This design was run with a modified .lib file in place of the original IHP SG13G2 PDK's. Gate delays, capacitances and power were changed (see the excerpt below), so these are not the results of the original IHP SG13G2. The PDK's .lef, .gds and wire RC files are unchanged.

--- src/rtl/mul_unit.sv ---
// mul_unit -- iterative RV64M multiplier (MUL, MULH, MULHSU, MULHU).
// Radix-2 shift-add over WIDTH cycles, plus one sign-fix cycle and a
// one-cycle done state. Fixed latency: start sampled at edge T, done at T+66.
//
// Ports:
//   clk     rising-edge clock
//   reset   asynchronous active-high reset
//   start   request a multiply (sampled only when not busy)
//   kill    synchronous abort; overrides start
//   op      funct3[1:0]: 00 MUL, 01 MULH, 10 MULHSU, 11 MULHU
//   a, b    rs1 / rs2 operands, captured with an accepted start
//   busy    high during RUN and FIX
//   done    one-cycle pulse, result newly valid
//   result  registered result, held until the next completion
module mul_unit #(
  parameter int WIDTH = 64
) (
  input  logic             clk,
  input  logic             reset,
  input  logic             start,
  input  logic             kill,
  input  logic [1:0]       op,
  input  logic [WIDTH-1:0] a,
  input  logic [WIDTH-1:0] b,
  output logic             busy,
  output logic             done,
  output logic [WIDTH-1:0] result
);

  localparam int CW = $clog2(WIDTH);

  typedef enum logic [1:0] {IDLE, RUN, FIX, DONE} state_t;

  state_t             state, nxt;
  logic [CW-1:0]      cnt;
  logic [WIDTH-1:0]   mcand;
  // The architectural accumulator is one bit wider, but its top bit is
  // always zero after the shift, so only the low 2*WIDTH bits are stored.
  // The add carry lives in the 65-bit sum and lands in acc[127] on shift.
  logic [2*WIDTH-1:0] acc;
  logic               neg;
  logic               low_sel;

  logic               accept;
  logic               a_neg, b_neg;
  logic [WIDTH-1:0]   a_mag, b_mag;
  logic [WIDTH:0]     sum;
  logic [2*WIDTH-1:0] acc_nxt;
  logic [2*WIDTH-1:0] prod;

  assign accept = start && !kill && (state == IDLE || state == DONE);

  // a is signed for MULH/MULHSU, b only for MULH. The magnitude of the most
  // negative value is itself, read as unsigned 2^(WIDTH-1).
  assign a_neg = (op == 2'b01 || op == 2'b10) && a[WIDTH-1];
  assign b_neg = (op == 2'b01) && b[WIDTH-1];
  assign a_mag = a_neg ? (~a + 1'b1) : a;
  assign b_mag = b_neg ? (~b + 1'b1) : b;

  assign sum     = {1'b0, acc[2*WIDTH-1:WIDTH]} + (acc[0] ? {1'b0, mcand} : '0);
  assign acc_nxt = {sum, acc[WIDTH-1:1]};
  assign prod    = neg ? (~acc + 1'b1) : acc;

  assign busy = (state == RUN) || (state == FIX);
  assign done = (state == DONE);

  always_comb begin
    nxt = state;
    case (state)
      IDLE: if (accept) nxt = RUN;
      RUN: begin
        if (kill)                          nxt = IDLE;
        else if (cnt == CW'(WIDTH - 1))    nxt = FIX;
      end
      FIX:  nxt = kill ? IDLE : DONE;
      DONE: nxt = accept ? RUN : IDLE;
      default: nxt = IDLE;
    endcase
  end

  always_ff @(posedge clk or posedge reset) begin
    if (reset) state <= IDLE;
    else       state <= nxt;
  end

  always_ff @(posedge clk or posedge reset) begin
    if (reset) begin
      cnt     <= '0;
      mcand   <= '0;
      acc     <= '0;
      neg     <= 1'b0;
      low_sel <= 1'b0;
      result  <= '0;
    end else begin
      if (accept) begin
        mcand   <= a_mag;
        acc     <= {{WIDTH{1'b0}}, b_mag};
        neg     <= a_neg ^ b_neg;
        low_sel <= (op == 2'b00);
        cnt     <= '0;
      end else if (state == RUN && !kill) begin
        acc <= acc_nxt;
        cnt <= cnt + 1'b1;
      end
      if (state == FIX && !kill)
        result <= low_sel ? prod[WIDTH-1:0] : prod[2*WIDTH-1:WIDTH];
    end
  end

endmodule

--- config.mk ---
export PLATFORM = ihp-sg13g2
export DESIGN_NAME = mul_unit
export DESIGN_NICKNAME = d
export VERILOG_FILES = /design/src/rtl/mul_unit.sv
export SDC_FILE = /design/constraint.sdc
export NUM_CORES = 1
export LEC_CHECK = 0
export ABC_AREA = 1
export BUFFER_PORTS_ARGS = -buffer_cell sg13g2_buf_2
export CORE_MARGIN = 35
export CORE_UTILIZATION = 50
export CTS_CLUSTER_SIZE = 6
export DETAILED_ROUTE_END_ITERATION = 7
export LIB_FILES = /design/modified/sg13g2_stdcell_typ_1p20V_25C.lib
export PLACE_DENSITY = 0.72
export SLEW_MARGIN = 20
export SYNTH_ARGS = -nofsm -noshare
export SYNTH_HDL_FRONTEND = slang
export SYNTH_SLANG_ARGS = --single-unit
--- constraint.sdc ---
create_clock -name clk -period 3.6 [get_ports clk]
set_input_delay 0.36 -clock clk [delete_from_list [all_inputs] [get_ports clk]]
set_output_delay 0.36 -clock clk [all_outputs]
set_load 0.01 [all_outputs]
--- ihp-sg13g2_excerpts/config.mk ---
# Excerpt of ihp-sg13g2/config.mk
# A value set with ?= is a default, which the design's own settings replace.
export DONT_USE_CELLS += \
sg13g2_lgcp_1 \
sg13g2_sighold \
sg13g2_slgcp_1 \
sg13g2_dfrbp_2
export MIN_ROUTING_LAYER    ?= Metal2
export MAX_ROUTING_LAYER    ?= Metal5
--- ihp-sg13g2_excerpts/tech.lef ---
# Excerpt of ihp-sg13g2/lef/sg13g2_tech.lef
LAYER Metal2
  TYPE ROUTING ;
  DIRECTION VERTICAL ;
  PITCH 0.48 ;
  WIDTH 0.20 ;
END Metal2
LAYER Metal3
  TYPE ROUTING ;
  DIRECTION HORIZONTAL ;
  PITCH 0.42 ;
  WIDTH 0.20 ;
END Metal3
LAYER Metal4
  TYPE ROUTING ;
  DIRECTION VERTICAL ;
  PITCH 0.48 ;
  WIDTH 0.20 ;
END Metal4
LAYER Metal5
  TYPE ROUTING ;
  DIRECTION HORIZONTAL ;
  PITCH 0.42 ;
  WIDTH 0.20 ;
END Metal5
# Excerpt of ihp-sg13g2/lef/sg13g2_stdcell.lef
SITE CoreSite
  CLASS CORE ;
  SIZE 0.48 BY 3.78 ;
END CoreSite
--- ihp-sg13g2_excerpts/setRC.tcl ---
# Excerpt of ihp-sg13g2/setRC.tcl
# Resistance in kohm and capacitance in pF, per um of wire. Final timing uses extracted values instead.
set_layer_rc -layer Metal2 -resistance 2.53519E-03 -capacitance 1.69121E-04
set_layer_rc -layer Metal3 -resistance 1.54329E-03 -capacitance 1.82832E-04
set_layer_rc -layer Metal4 -resistance 6.31424E-04 -capacitance 1.66454E-04
set_layer_rc -layer Metal5 -resistance 6.84051E-04 -capacitance 8.57431E-05
set_wire_rc -signal -resistance 2.07259E-03 -capacitance 1.73072E-04
set_wire_rc -clock -resistance 2.48603E-03 -capacitance 1.44812E-04
--- ihp-sg13g2_excerpts/modified/cells.lib ---
/* Modified .lib (not the original IHP SG13G2 values) */
/* An excerpt, not the whole library; the values are the modified ones that the flow read. It holds,
   for a selection of cell families, the type with the most total area after synthesis of the first
   run. It also covers part of the worst setup path after layout of the first run. Delay tables are
   given for some arcs of that path, cut to the rows and columns near its slews and loads. Of an
   arc's conditions, only those that set its delay on the path are kept. Further tables are
   examples, with their first few index points only. Other cells, attributes and tables are omitted.
   */
/* /design/modified/sg13g2_stdcell_typ_1p20V_25C.lib (modified) */
library (sg13g2_stdcell_typ_1p20V_25C) {
  delay_model : table_lookup;
  capacitive_load_unit (1,pf);
  leakage_power_unit : "1pW";
  time_unit : "1ns";
  voltage_unit : "1V";
  nom_voltage : 1.2;
  power_lut_template (POWER_7x7ds1) {
    variable_1 : input_transition_time;
    variable_2 : total_output_net_capacitance;
  }
  lu_table_template (TIMING_DELAY_7x7ds1) {
    variable_1 : input_net_transition;
    variable_2 : total_output_net_capacitance;
  }
  power_lut_template (passive_POWER_7x1ds1) {
    variable_1 : input_transition_time;
  }
  cell (sg13g2_a21oi_1) {
    area : 9.072;
    cell_leakage_power : 185.453;
    pin (Y) {
      direction : "output";
      function : "!((A1*A2)+B1)";
      timing () {
        related_pin : "B1";
        timing_sense : negative_unate;
        timing_type : combinational;
        when : "(A1 * !A2)";
        cell_rise (TIMING_DELAY_7x7ds1) {
          index_1 ("0.0186, 0.0966");
          index_2 ("0.001, 0.0234");
          values ( \
            "0.0230109, 0.0924986", \
            "0.0371666, 0.110822" \
          );
        }
      }
      internal_power () {
        related_pin : "B1";
        rise_power (POWER_7x7ds1) {
          index_1 ("0.0186, 0.0966, 0.174");
          index_2 ("0.001, 0.0234");
          values ( \
            "0.00143311, 0.00171904", \
            "0.00139512, 0.00156001", \
            "0.00149353, 0.00151109" \
          );
        }
      }
    }
    pin (A1) {
      direction : "input";
      capacitance : 0.00241114;
    }
    pin (A2) {
      direction : "input";
      capacitance : 0.00243959;
    }
    pin (B1) {
      direction : "input";
      capacitance : 0.00230263;
    }
  }
  cell (sg13g2_and2_1) {
    area : 9.072;
    cell_leakage_power : 176.141;
    pin (X) {
      direction : "output";
      function : "(A*B)";
      timing () {
        related_pin : "A";
        timing_sense : positive_unate;
        timing_type : combinational;
        cell_rise (TIMING_DELAY_7x7ds1) {
          index_1 ("0.0186, 0.0966");
          index_2 ("0.001, 0.0234, 0.039");
          values ( \
            "0.0397785, 0.0810492, 0.107271", \
            "0.0590923, 0.100947, 0.127123" \
          );
        }
      }
    }
    pin (A) {
      direction : "input";
      capacitance : 0.0022883;
    }
    pin (B) {
      direction : "input";
      capacitance : 0.00228251;
    }
  }
  cell (sg13g2_buf_1) {
    area : 7.2576;
    cell_leakage_power : 123.555;
    pin (X) {
      direction : "output";
      function : "A";
      timing () {
        related_pin : "A";
        timing_sense : positive_unate;
        timing_type : combinational;
        cell_rise (TIMING_DELAY_7x7ds1) {
          index_1 ("0.0186, 0.0966");
          index_2 ("0.001, 0.0234");
          values ( \
            "0.0288265, 0.0668827", \
            "0.0481251, 0.0865522" \
          );
        }
      }
    }
    pin (A) {
      direction : "input";
      capacitance : 0.00158437;
    }
  }
  cell (sg13g2_dfrbpq_1) {
    area : 48.9888;
    cell_leakage_power : 546.252;
    pin (Q) {
      direction : "output";
      function : "IQ";
      timing () {
        related_pin : "CLK";
        timing_sense : non_unate;
        timing_type : rising_edge;
        cell_fall (TIMING_DELAY_7x7ds1) {
          index_1 ("0.0186, 0.0966");
          index_2 ("0.039, 0.0648");
          values ( \
            "0.238856, 0.294842", \
            "0.275971, 0.331927" \
          );
        }
      }
    }
    pin (CLK) {
      direction : "input";
      capacitance : 0.00265889;
      internal_power () {
        rise_power (passive_POWER_7x1ds1) {
          index_1 ("0.0186, 0.0966, 0.174");
          values ( \
            "0.00684902, 0.00660951, 0.00662588" \
          );
        }
      }
    }
    pin (D) {
      direction : "input";
      capacitance : 0.00136284;
    }
    pin (RESET_B) {
      direction : "input";
      capacitance : 0.00488319;
    }
    ff (IQ,IQN) {
      clear : "RESET_B'";
      clocked_on : "CLK";
      next_state : "D";
    }
  }
  cell (sg13g2_inv_1) {
    area : 5.4432;
    cell_leakage_power : 59.223;
    pin (Y) {
      direction : "output";
      function : "!(A)";
      timing () {
        related_pin : "A";
        timing_sense : negative_unate;
        timing_type : combinational;
        cell_fall (TIMING_DELAY_7x7ds1) {
          index_1 ("0.0186, 0.0966, 0.174");
          index_2 ("0.001, 0.0234");
          values ( \
            "0.0133221, 0.0483393", \
            "0.0265884, 0.0789595", \
            "0.0337726, 0.10177" \
          );
        }
      }
    }
    pin (A) {
      direction : "input";
      capacitance : 0.00200722;
    }
  }
  cell (sg13g2_nand3_1) {
    area : 9.072;
    cell_leakage_power : 110.725;
    pin (Y) {
      direction : "output";
      function : "!(A*B*C)";
    }
    pin (A) {
      direction : "input";
      capacitance : 0.00285097;
    }
    pin (B) {
      direction : "input";
      capacitance : 0.0029794;
    }
    pin (C) {
      direction : "input";
      capacitance : 0.00294938;
    }
  }
  cell (sg13g2_nand3b_1) {
    area : 12.7008;
    pin (Y) {
      direction : "output";
      function : "!(!A_N*B*C)";
      timing () {
        related_pin : "B";
        timing_sense : negative_unate;
        timing_type : combinational;
        cell_fall (TIMING_DELAY_7x7ds1) {
          index_1 ("0.0186, 0.0966, 0.174");
          index_2 ("0.001, 0.0234");
          values ( \
            "0.0432983, 0.148163", \
            "0.0623915, 0.173973", \
            "0.0754722, 0.197921" \
          );
        }
      }
    }
    pin (A_N) {
      direction : "input";
      capacitance : 0.00220033;
    }
    pin (B) {
      direction : "input";
      capacitance : 0.00294336;
    }
    pin (C) {
      direction : "input";
      capacitance : 0.00295994;
    }
  }
  cell (sg13g2_nor2_1) {
    area : 7.2576;
    cell_leakage_power : 74.6312;
    pin (Y) {
      direction : "output";
      function : "!(A+B)";
      internal_power () {
        related_pin : "B";
        rise_power (POWER_7x7ds1) {
          index_1 ("0.0186, 0.0966");
          index_2 ("0.001, 0.0234, 0.039");
          values ( \
            "0.00111646, 0.00132528, 0.00132653", \
            "0.00107476, 0.00119868, 0.00121643" \
          );
        }
      }
    }
    pin (A) {
      direction : "input";
      capacitance : 0.0022197;
    }
    pin (B) {
      direction : "input";
      capacitance : 0.00213091;
    }
  }
  cell (sg13g2_nor3_1) {
    area : 9.072;
    pin (Y) {
      direction : "output";
      function : "!(A+B+C)";
      timing () {
        related_pin : "C";
        timing_sense : negative_unate;
        timing_type : combinational;
        cell_fall (TIMING_DELAY_7x7ds1) {
          index_1 ("0.0186, 0.0966, 0.174");
          index_2 ("0.001, 0.0234, 0.039");
          values ( \
            "0.0147957, 0.0454503, 0.0660374", \
            "0.0294025, 0.0740547, 0.0965197", \
            "0.0370824, 0.0953479, 0.121733" \
          );
        }
      }
    }
    pin (A) {
      direction : "input";
      capacitance : 0.00219802;
    }
    pin (B) {
      direction : "input";
      capacitance : 0.00220625;
    }
    pin (C) {
      direction : "input";
      capacitance : 0.00211609;
    }
  }
  cell (sg13g2_o21ai_1) {
    area : 9.072;
    cell_leakage_power : 94.98;
    pin (Y) {
      direction : "output";
      function : "!((A1+A2)*B1)";
      timing () {
        related_pin : "A1";
        timing_sense : negative_unate;
        timing_type : combinational;
        cell_rise (TIMING_DELAY_7x7ds1) {
          index_1 ("0.0186, 0.0966, 0.174");
          index_2 ("0.001, 0.0234");
          values ( \
            "0.0561469, 0.187847", \
            "0.0800926, 0.215067", \
            "0.0956626, 0.238363" \
          );
        }
      }
    }
    pin (A1) {
      direction : "input";
      capacitance : 0.00236009;
    }
    pin (A2) {
      direction : "input";
      capacitance : 0.00233842;
    }
    pin (B1) {
      direction : "input";
      capacitance : 0.00224674;
    }
  }
  cell (sg13g2_or2_2) {
    area : 10.8864;
    cell_leakage_power : 267.309;
    pin (X) {
      direction : "output";
      function : "(A+B)";
      timing () {
        related_pin : "A";
        timing_sense : positive_unate;
        timing_type : combinational;
        cell_rise (TIMING_DELAY_7x7ds1) {
          index_1 ("0.0186, 0.0966, 0.174");
          index_2 ("0.001, 0.0468");
          values ( \
            "0.0486015, 0.100877", \
            "0.0789291, 0.131765", \
            "0.0996465, 0.154047" \
          );
        }
      }
    }
    pin (A) {
      direction : "input";
      capacitance : 0.00201399;
    }
    pin (B) {
      direction : "input";
      capacitance : 0.00187258;
    }
  }
  cell (sg13g2_xnor2_1) {
    area : 14.5152;
    cell_leakage_power : 270.726;
    pin (Y) {
      direction : "output";
      function : "!(A^B)";
      timing () {
        related_pin : "A";
        timing_sense : non_unate;
        timing_type : combinational;
        cell_rise (TIMING_DELAY_7x7ds1) {
          index_1 ("0.0186, 0.0966, 0.174");
          index_2 ("0.001, 0.0234");
          values ( \
            "0.0342695, 0.117441", \
            "0.0516208, 0.137707", \
            "0.0623997, 0.155211" \
          );
        }
      }
    }
    pin (A) {
      direction : "input";
      capacitance : 0.00427256;
    }
    pin (B) {
      direction : "input";
      capacitance : 0.00386712;
    }
  }
}
# results with the modified .lib
; ---- Cells and area after synthesis of the first run, for the excerpt's cell types
[synth_cells_by_type]
columns = cell, count, area_um2
row1 = dfrbpq_1, 266, 13031.0
row2 = a21oi_1, 764, 6931.0
row3 = nor2_1, 524, 3803.0
row4 = inv_1, 614, 3342.1
row5 = buf_1, 241, 1749.1
row6 = xnor2_1, 116, 1683.8
row7 = nand3_1, 87, 789.3
row8 = nor3_1, 72, 653.2
row9 = o21ai_1, 53, 480.8
row10 = and2_1, 30, 272.2
row11 = nand3b_1, 12, 152.4
row12 = or2_2, 1, 10.9
row13 = other types (23), 541, 6718.5
row14 = all cells, 3321, 39617.2

; ---- Slew, load and delay along the final worst setup path of the first run
; With extracted wires. A load is pins plus wire; the timer also models wire resistance, so a delay can differ from the table's value at that load.
[layout_launch]
path_type = flip-flop to flip-flop
launch_clk_at_ns = 0.1381
[layout_arcs]
columns = cell, pins, edge_in_out, input_wire_delay_ns, input_slew_ns, fanout, load_pF, arc_delay_ns, t_out_ns
row1 = dfrbpq_1, CLK->Q, rise->fall, 0.0000, 0.0131, 8, 0.0484, 0.2562, 0.3943
row2 = nor2_2, A->Y, fall->rise, 0.0001, 0.1498, 4, 0.0124, 0.0698, 0.4642
row3 = nand3_1, A->Y, rise->fall, 0.0001, 0.0496, 3, 0.0120, 0.0946, 0.5590
row4 = nor3_2, C->Y, fall->rise, 0.0001, 0.0930, 3, 0.0190, 0.0940, 0.6531
row5 = nand2_2, A->Y, rise->fall, 0.0004, 0.0961, 1, 0.0044, 0.0443, 0.6978
row6 = nor2_2, B->Y, fall->rise, 0.0000, 0.0306, 3, 0.0122, 0.0430, 0.7408
row7 = nand2_2, A->Y, rise->fall, 0.0001, 0.0429, 1, 0.0053, 0.0341, 0.7750
row8 = nor2_2, B->Y, fall->rise, 0.0000, 0.0248, 2, 0.0099, 0.0374, 0.8124
row9 = nand2_2, A->Y, rise->fall, 0.0001, 0.0373, 2, 0.0077, 0.0371, 0.8496
row10 = nor3_2, C->Y, fall->rise, 0.0000, 0.0287, 2, 0.0094, 0.0542, 0.9038
row11 = nand2_2, A->Y, rise->fall, 0.0001, 0.0600, 4, 0.0162, 0.0584, 0.9623
row12 = nor3_2, C->Y, fall->rise, 0.0002, 0.0493, 2, 0.0107, 0.0619, 1.0244
row13 = (+11 left out), -, -, -, -, -, -, -, -
row14 = nor2_2, B->Y, fall->rise, 0.0002, 0.0384, 4, 0.0179, 0.0559, 1.7124
row15 = nand2_2, A->Y, rise->fall, 0.0002, 0.0567, 4, 0.0269, 0.0771, 1.7898
row16 = nor2_2, B->Y, fall->rise, 0.0007, 0.0746, 2, 0.0068, 0.0409, 1.8314
row17 = nand3b_1, B->Y, rise->fall, 0.0000, 0.0336, 2, 0.0075, 0.0777, 1.9091
row18 = nor2b_1, A->Y, fall->rise, 0.0001, 0.0666, 5, 0.0252, 0.1238, 2.0329
row19 = nand2_1, A->Y, rise->fall, 0.0007, 0.1365, 2, 0.0142, 0.1023, 2.1359
row20 = nor3_1, C->Y, fall->rise, 0.0002, 0.0841, 3, 0.0120, 0.1092, 2.2453
row21 = nor3_1, C->Y, rise->fall, 0.0001, 0.1148, 1, 0.0031, 0.0357, 2.2811
row22 = nor3_1, B->Y, fall->rise, 0.0000, 0.0328, 1, 0.0160, 0.1296, 2.4107
row23 = nor3_1, C->Y, rise->fall, 0.0003, 0.1417, 1, 0.0064, 0.0465, 2.4576
row24 = a21oi_1, B1->Y, fall->rise, 0.0001, 0.0308, 1, 0.0026, 0.0302, 2.4878
row25 = inv_1, A->Y, rise->fall, 0.0000, 0.0266, 1, 0.0037, 0.0191, 2.5069
[layout_capture]
arrival_time_ns = 2.5070
t_required_ns = 3.6264
setup_slack_ns = 1.1194

# results with the modified .lib
==> flow_metrics.env, run 1 <==
export IMPL_switching_share=0.4254
export IMPL_netlist_instances=3321
export IMPL_skew_ns=0.004849
export IMPL_slowest_stage="dfrbpq_1"
export IMPL_antenna_found_initial=0
export IMPL_clk_latency_ns=0.14
export IMPL_synth_cell_types=35
export IMPL_place_congestion=0.5540
export IMPL_critical_path_class="flop to flop"
export IMPL_ant_nets=0
export IMPL_crit_top_cell="nand2_2"
export IMPL_max_stage_delay_ns=0.26
export IMPL_preCtsSetupSlack_ns=1.014
export IMPL_grt_max_degree=9
export IMPL_pwr_share_comb=0.383
export IMPL_dpl_hpwl_um=74770
export IMPL_vdd_drop_max_v=0.01057
export IMPL_hold_depth=2
export IMPL_hold_violations=0
export IMPL_htree_levels=3
export IMPL_max_slew_margin=0.8618
export IMPL_synth_flop_cell="dfrbpq_1"
export IMPL_worst_slack_ns=1.119
export IMPL_post_cts_resized=0
export IMPL_rsz0062_at_grt="false"
export IMPL_clk_path_buf_depth=3
export IMPL_grt_pass1_wl_um=137300
export IMPL_cp_arrival_ns=2.51
export IMPL_vias_per_cell=5.964
export IMPL_drt_iter0_markers=924
export IMPL_synth_top_area_frac=0.3289
export IMPL_initial_core_util=0.5105
export IMPL_antenna_cells=0
export IMPL_reg2regPathDepth=34
export IMPL_synth_net_count=3455
export IMPL_cts_tree="built"
export IMPL_maxClockFrequency_mhz=403.1
export IMPL_postCtsSetupRepairBufs=0
export IMPL_ys_top_cells_by_area="dfrbpq_1, a21oi_1, nor2_1"
export IMPL_hold_path_class="flop to flop"
export IMPL_drive_gt1_frac=0.09618
export IMPL_final_max_slew_viol_count=0
export IMPL_switchingPower_w=0.004906
export IMPL_clockRootBuffer="buf_16"
export IMPL_numClockSinks=266
export IMPL_cts_hold_repair_buffers=0
export IMPL_taps=0
export IMPL_cts_buffers=54
export IMPL_setup_viol=0
export IMPL_track_usage=0.09345
export IMPL_clockPowerShare=0.223
export IMPL_status="completed"
export IMPL_fp_dieW_um=351.5
export IMPL_drt_wl_total_um=90480
export IMPL_grt_pass1_vias=20970
export IMPL_cap_violations=0
export IMPL_dieHeight_um=351.5
export IMPL_wl_per_cell_um=25.82
export IMPL_grt_overflow_total=0
export IMPL_synth_ff_latch_count=266
export IMPL_seq_area_frac_synth=0.3289
export IMPL_pin_count=200
export IMPL_crit_fanout=8
export IMPL_drv_fanout=0
export IMPL_crit_required_ns=3.63
export IMPL_dieArea_sq_um=123600
export IMPL_p_leak_nw=3229
export IMPL_area_growth_pct=7.025
export IMPL_intPower_w=0.006624
export IMPL_drtPass1Iterations=5
export IMPL_fin_nets=3636
export IMPL_fin_crit_ns=2.481
export IMPL_end_kind="flop"
export IMPL_worst_setup_path_start_kind="flop"
export IMPL_port_buffer_count=199
export IMPL_drc=0
export IMPL_ys_warn_count=1
export IMPL_via_count=20900
export IMPL_clk_pin_slew_worst_paths_ns=0.01
export IMPL_rows=73
export IMPL_avgSynthCellArea_sq_um=11.93
export IMPL_post_route_period_util=0.6890
export IMPL_pwr_share_seq=0.395
export IMPL_synth_top_area_cell="dfrbpq_1"
export IMPL_worst_pin_slew_ns=0.3466
export IMPL_fin_tns_setup_ns=0
export IMPL_synth_area_sq_um=39620
export IMPL_core_sq_um=77620
export IMPL_powerDensity_nw_per_um2=272.0
-- power by group through the flow --
stage          Combinational [W]  Clock, W  Sequential (W)
2_1_floorplan            0.00348         0         0.00393
3_3_place_gp             0.00425         0         0.00453
3_5_place_dp             0.00432         0         0.00455
4_1_cts                  0.00437   0.00258         0.00455
5_1_grt                  0.00513   0.00270         0.00469
6_report                 0.00441   0.00257         0.00455
-- registers in the layout (all words and copies together) (netlist names) --
| signal | count |
|---|---|
| result | 64 |
| mcand | 64 |
| low_sel | 1 |
| neg | 1 |
| state | 2 |
| acc | 128 |
| cnt | 6 |
-- stage by stage --
step	power, W	instance area, sq um	hold WS, ns	util	cells
2_1_floorplan	0.007407	39620	0.2288	-	3321
3_3_place_gp	0.008781	39770	0.2303	0.5124	3446
3_5_place_dp	0.008864	39770	0.2332	0.5124	3446
4_1_cts	0.01149	42400	0.2371	0.5463	3504
5_1_grt	0.01253	42400	0.2480	0.5463	3504
6_report	0.01153	42400	0.2368	0.5463	3504
-- cell type report --
type | instances | area, sq um
flip-flops and latches | 266 | 13030
inverters | 620 | 3393
clock buffers | 58 | 2631
multi-input cells | 2129 | 19860
fillers | 4628 | 35210
repair buffers | 431 | 3489
-- worst max-delay path, delay by kind of cell, from the launching register on --
family / cells / cell delay [ns]
buffers and inverters: 1 / 0.02
flip-flops: 1 / 0.26
AND/OR/NAND/NOR: 32 / 2.05
AO/OA/AOI/OAI: 1 / 0.03
-- cell usage after synthesis (4+ instances only) --
cell type,number
nor3_2,12
buf_2,12
buf_8,34
dfrbpq_1,266
and2_1,30
nor2_2,18
nand2b_1,12
nand2_2,11
inv_2,4
nor4_1,32
a21oi_1,764
a22oi_1,102
nor2b_1,117
nor3_1,72
nand4_1,8
nor2_1,524
a21oi_2,6
o21ai_1,53
buf_16,13
nand3_1,87
nor2b_2,9
a221oi_1,13
buf_4,6
xnor2_1,116
and3_1,8
nor4_2,10
nand2_1,63
a21o_1,12
xor2_1,30
buf_1,241
nand3b_1,12
nand2b_2,7
inv_1,614
-- routing by layer --
layer   routed length [um]  global-route usage  up-vias
Metal5                 156                   0        -
Metal4                2260           0.0001366       16
Metal3               47030              0.1783      384
Metal2               41040              0.1961     9384
Metal1                   -                   -    11110
-- cell usage in the layout (no fill, tap or decap) --
cell type and count:
o21ai_1 53, buf_2 199, a221oi_1 13, nand2b_2 7, a21o_1 12, xor2_1 30, nand2b_1 12, and2_1 30
nor4_2 10, nor2_2 18, buf_16 58, xnor2_1 116, nand3b_1 12, inv_1 614, dfrbpq_1 266, nor3_2 12
and3_1 8, nor2b_1 117, nor4_1 32, nor2b_2 9, buf_1 232, inv_4 2, or2_2 1, inv_2 4
nor3_1 72, nand2_2 11, a21oi_1 764, nand2_1 63, nand3_1 87, nor2_1 524, a22oi_1 102, a21oi_2 6
nand4_1 8
-- worst paths after layout --
kind / slack, ns / startpoint / end
max: 1.12 / acc[0] / result[40]
max reg2reg: 1.12 / acc[0] / result[40]
min in group asynchronous: 0.48 / reset / cnt[3]
min reg2reg: 0.24 / result[49] / result[49]
min: 0.24 / result[49] / result[49]
max in group asynchronous: 2.36 / reset / result[37]
-- kinds of logic after synthesis --
kind of cell	synth area share
AND/OR/NAND/NOR	0.2219
AO/OA/AOI/OAI	0.2258
buffers and inverters	0.1699
flip-flops	0.3289
XOR/XNOR	0.05349
Power figures use the tool's default switching activity.
==> run 2: changes to the inputs <==
PLACE_DENSITY = 0.69   (was 0.72)
clock period = 2.4 ns   (was 3.6 ns; I/O delays follow)
# results with the modified .lib
==> flow_metrics.env, run 2 (synthesized netlist as in run 1, its figures left out) <==
export IMPL_p_leak_nw=3186
export IMPL_cap_violations=0
export IMPL_fin_nets=3704
export IMPL_fin_crit_ns=2.287
export IMPL_end_kind="flop"
export IMPL_cp_arrival_ns=2.31
export IMPL_intPower_w=0.01000
export IMPL_port_buffer_count=199
export IMPL_fp_dieW_um=351.5
export IMPL_final_max_slew_viol_count=0
export IMPL_taps=0
export IMPL_fin_tns_setup_ns=0
export IMPL_pin_count=200
export IMPL_wl_per_cell_um=25.94
export IMPL_max_stage_delay_ns=0.18
export IMPL_r2r_setup_slack_ns=0.11
export IMPL_antenna_cells=0
export IMPL_clockPowerShare=0.218
export IMPL_hold_slack_ns=0.2038
export IMPL_track_usage=0.09536
export IMPL_dieArea_sq_um=123600
export IMPL_clockRootBuffer="buf_16"
export IMPL_drv_fanout=0
export IMPL_post_route_period_util=0.9529
export IMPL_max_slew_margin=0.9014
export IMPL_powerDensity_nw_per_um2=407.4
export IMPL_grtUsagemetal3=0.1882
export IMPL_status="completed"
export IMPL_regMostFlops="acc"
export IMPL_area_growth_pct=8.637
export IMPL_setup_viol=0
export IMPL_hold_violations=0
export IMPL_drc=0
export IMPL_htree_levels=3
export IMPL_vdd_drop_max_v=0.01150
export IMPL_grt_max_degree=9
export IMPL_drt_wl_total_um=92660
export IMPL_largest_register_ffs=128
export IMPL_switchingPower_w=0.007530
export IMPL_grt_pass1_wl_um=141200
export IMPL_crit_fanout=4
export IMPL_numClockSinks=266
export IMPL_dpl_hpwl_um=76050
export IMPL_rsz0062_at_grt="true"
export IMPL_drtPass1Iterations=5
export IMPL_busiest_layer="Metal2"
export IMPL_antenna_found_initial=0
export IMPL_place_congestion=0.5534
export IMPL_fillers=4568
export IMPL_maxClockFrequency_mhz=437.3
export IMPL_clk_latency_ns=0.14
export IMPL_hold_path_class="primary input to flop"
export IMPL_slowest_stage="dfrbpq_2"
export IMPL_grt_overflow_total=0
export IMPL_worst_setup_path_start_kind="flop"
export IMPL_initial_core_util=0.5105
export IMPL_critical_path_class="flop to flop"
export IMPL_worst_pin_slew_ns=0.2473
export IMPL_switching_share=0.4294
export IMPL_vias_per_cell=6.054
export IMPL_drt_iter0_markers=1077
export IMPL_grtUsagemetal2=0.1902
export IMPL_cp_endpoint="result[54]"
export IMPL_mostFrequentLayoutCells="a21oi_1, inv_1, nor2_1"
export IMPL_reg2reg_from="acc[2]"
export IMPL_crit_required_ns=2.42
export IMPL_cts_buffers=54
export IMPL_skew_ns=0.004486
export IMPL_top_regs="acc: 128 flops, mcand: 64 flops, result: 64 flops"
export IMPL_final_common_cell="a21oi_1"
export IMPL_via_count=21630
export IMPL_crit_top_cell="nand2_2"
export IMPL_drive_gt1_frac=0.1044
export IMPL_dieHeight_um=351.5
export IMPL_cts_hold_repair_buffers=0
export IMPL_ant_nets=0
export IMPL_cts_tree="built"
export IMPL_crit_start="acc[2]"
export IMPL_grt_use_metal4=0.002253
export IMPL_clk_pin_slew_worst_paths_ns=0.01
export IMPL_reg2regPathDepth=36
export IMPL_rows=73
export IMPL_pwr_share_seq=0.387
export IMPL_rr_endpoint="result[54]"
export IMPL_core_sq_um=77620
export IMPL_grt_pass1_vias=21570
export IMPL_pwr_share_comb=0.394
export IMPL_clk_path_buf_depth=3
## run 2: critical path: cells and delay by family (launching register included)
family	cells	cell delay, ns
buffers and inverters	4	0.14
AND/OR/NAND/NOR	30	1.77
AO/OA/AOI/OAI	1	0.03
flip-flops	1	0.18
XOR/XNOR	1	0.09
## run 2: cell type report
| cell class | instances | area, sq um | share of cell area |
|---|---|---|---|
| Sequential cell | 266 | 13040 | 0.3029 |
| Timing Repair Buffer | 499 | 3999 | 0.09291 |
| Clock buffer | 58 | 2631 | 0.06112 |
| Inverter | 620 | 3404 | 0.07908 |
| Multi-Input combinational cell | 2129 | 19970 | 0.4640 |
## run 2: through the flow
step	std cells	instance area, sq um	power (W)	utilization	setup WS (ns)
floorplan	3321	39620	0.01109	-	0.3830
global placement	3450	39800	0.01312	0.5128	0.1108
detailed placement	3450	39800	0.01341	0.5128	0.04262
CTS	3508	42440	0.01734	0.5467	0.02148
global route	3572	43040	0.01903	0.5546	-0.07733
finish	3572	43040	0.01753	0.5546	0.1131
## run 2: worst min path at each step
stage	start	to	slack, ns	cells past startpoint
4_1_cts	kill	state[1]	0.17	2
2_1_floorplan	cnt[1]	cnt[1]	0.23	2
6_report	kill	state[1]	0.20	2
3_5_place_dp	result[19]	result[19]	0.23	2
3_3_place_gp	result[5]	result[5]	0.23	2
5_1_grt	kill	state[1]	0.18	2
## run 2: what timing repair did
| action | 4_1_cts | 5_1_grt |
|---|---|---|
| setup buffers | 0 | 64 |
| resized for setup | 0 | 32 |
| endpoints found under the setup margin | 0 | 68 |
## run 2: power groups by stage
| stage | Sequential, W | Clock [W] | Combinational, W |
|---|---|---|---|
| 2_1_floorplan | 0.00586 | 0 | 0.00522 |
| 3_3_place_gp | 0.00669 | 0 | 0.00643 |
| 3_5_place_dp | 0.00678 | 0 | 0.00663 |
| 4_1_cts | 0.00678 | 0.00385 | 0.00671 |
| 5_1_grt | 0.00701 | 0.00403 | 0.00799 |
| 6_report | 0.00679 | 0.00383 | 0.00692 |
## run 2: per-layer routing
layer | wire [um] | vias up
Metal2 | 38400 | 9766
Metal5 | 100 | -
Metal3 | 50670 | 587
Metal4 | 3486 | 12
Metal1 | - | 11260
==> run 3: changes to the inputs <==
PLACE_DENSITY = not set   (was 0.69)
PLACE_DENSITY_LB_ADDON = 0.1   (was not set)
# results with the modified .lib
==> flow_metrics.env, run 3 (synthesized netlist as in run 1, its figures left out) <==
export IMPL_status="completed"
export IMPL_crit_fanout=4
export IMPL_initial_core_util=0.5105
export IMPL_ant_nets=0
export IMPL_pwr_share_seq=0.388
export IMPL_rsz0062_at_grt="true"
export IMPL_antenna_cells=0
export IMPL_switching_share=0.4278
export IMPL_core_sq_um=77620
export IMPL_htree_levels=3
export IMPL_drive_gt1_frac=0.1040
export IMPL_hold_slack_ns=0.2020
export IMPL_max_slew_margin=0.8840
export IMPL_via_count=21400
export IMPL_cap_violations=0
export IMPL_fin_cells=3577
export IMPL_cts_buffers=54
export IMPL_rows=73
export IMPL_grt_overflow_total=0
export IMPL_hold_violations=0
export IMPL_drt_wl_total_um=93140
export IMPL_worst_pin_slew_ns=0.2910
export IMPL_fin_crit_ns=2.263
export IMPL_worst_setup_path_start_kind="flop"
export IMPL_numClockSinks=266
export IMPL_top_regs="acc: 128 flops, mcand: 64 flops, result: 64 flops"
export IMPL_dieArea_sq_um=123600
export IMPL_vias_per_cell=5.983
export IMPL_place_congestion=0.5445
export IMPL_largest_register_ffs=128
export IMPL_switchingPower_w=0.007475
export IMPL_final_max_slew_viol_count=0
export IMPL_powerDensity_nw_per_um2=405.7
export IMPL_grt_pass1_wl_um=141200
export IMPL_pwr_share_comb=0.393
export IMPL_max_stage_delay_ns=0.18
export IMPL_fillers=4708
export IMPL_clk_pin_slew_worst_paths_ns=0.01
export IMPL_drc=0
export IMPL_final_common_cell="a21oi_1"
export IMPL_slowest_stage="dfrbpq_2"
export IMPL_end_kind="flop"
export IMPL_setup_viol=0
export IMPL_track_usage=0.09597
export IMPL_port_buffer_count=199
export IMPL_grt_max_degree=9
export IMPL_taps=0
export IMPL_drtPass1Iterations=5
export IMPL_dieHeight_um=351.5
export IMPL_crit_top_cell="nand2_2"
export IMPL_wl_per_cell_um=26.04
export IMPL_design_power_total_w=0.01747
export IMPL_drt_iter0_markers=1193
export IMPL_clk_latency_ns=0.14
export IMPL_clockPowerShare=0.219
export IMPL_drv_fanout=0
export IMPL_cts_tree="built"
export IMPL_vdd_drop_max_v=0.008923
export IMPL_hold_path_class="primary input to flop"
export IMPL_dp_cells=3465
export IMPL_pin_count=200
export IMPL_clockRootBuffer="buf_16"
export IMPL_p_leak_nw=3142
export IMPL_post_route_period_util=0.9430
export IMPL_crit_required_ns=2.42
export IMPL_fin_nets=3709
export IMPL_mostFrequentLayoutCells="a21oi_1, inv_1, nor2_1"
export IMPL_maxClockFrequency_mhz=441.8
export IMPL_antenna_found_initial=0
export IMPL_critical_path_class="flop to flop"
export IMPL_intPower_w=0.009994
export IMPL_skew_ns=0.004886
export IMPL_grt_pass1_vias=21430
export IMPL_cp_arrival_ns=2.29
export IMPL_dpl_hpwl_um=77400
export IMPL_clk_path_buf_depth=3
export IMPL_area_growth_pct=8.701
export IMPL_fp_dieW_um=351.5
export IMPL_regMostFlops="acc"
export IMPL_cts_hold_repair_buffers=0
-- run 3: critical path: cells and delay by family (launching register included) --
family	cells	cell delay (ns)
AOI/OAI and AO/OA	3	0.14
DFF	1	0.18
and+or+nand+nor	30	1.71
buffers and inverters	2	0.11
-- run 3: layout make-up --
cell class / instances / area (sq um) / area share
flip-flops and latches: 266 / 13030 / 0.3026
inverters: 620 / 3400 / 0.07895
multi-input cells: 2129 / 19970 / 0.4637
repair buffers: 504 / 4035 / 0.09369
clock buffers: 58 / 2631 / 0.06109
-- run 3: worst paths after layout --
check / from / end / slack, ns / depth (start not counted)
min in group asynchronous: reset / acc[109] / 0.43 / 3
worst max register to register: acc[1] / result[57] / 0.14 / 35
max in group asynchronous: reset / result[8] / 1.43 / 7
worst min-delay path: kill / state[1] / 0.20 / 2
worst max-delay path: acc[1] / result[57] / 0.14 / 35
worst min register to register: result[21] / result[21] / 0.24 / 2
-- run 3: routing by layer --
metal,up-vias,wire (um),global-route usage
Metal4,9,2191,0.0009560
Metal5,-,40,0
Metal3,407,50640,0.1905
Metal1,11290,-,-
Metal2,9696,40270,0.1914
-- run 3: metrics by stage --
stage	setup TNS (ns)	cell area [sq um]	worst slack (ns)	util
after floorplan	0	39620	0.3830	-
after global placement	0	39910	0.07980	0.5142
after detailed placement	0	39910	0.01828	0.5142
after CTS	0	42540	0.04855	0.5481
after global routing	-0.7318	43070	-0.05765	0.5549
final	0	43070	0.1367	0.5549
-- run 3: timing repair --
item,in CTS,in global routing
gates resized for setup,0,29
setup buffers,0,54
endpoints found under the setup margin,0,62
-- run 3: power by group through the flow --
stage | clock network (W) | logic [W] | registers (W)
after global routing | 0.00405 | 0.00798 | 0.00703
after CTS | 0.00386 | 0.00672 | 0.00679
final | 0.00383 | 0.00686 | 0.00677
after detailed placement | 0 | 0.00663 | 0.00679
after global placement | 0 | 0.00647 | 0.00675
after floorplan | 0 | 0.00522 | 0.00586
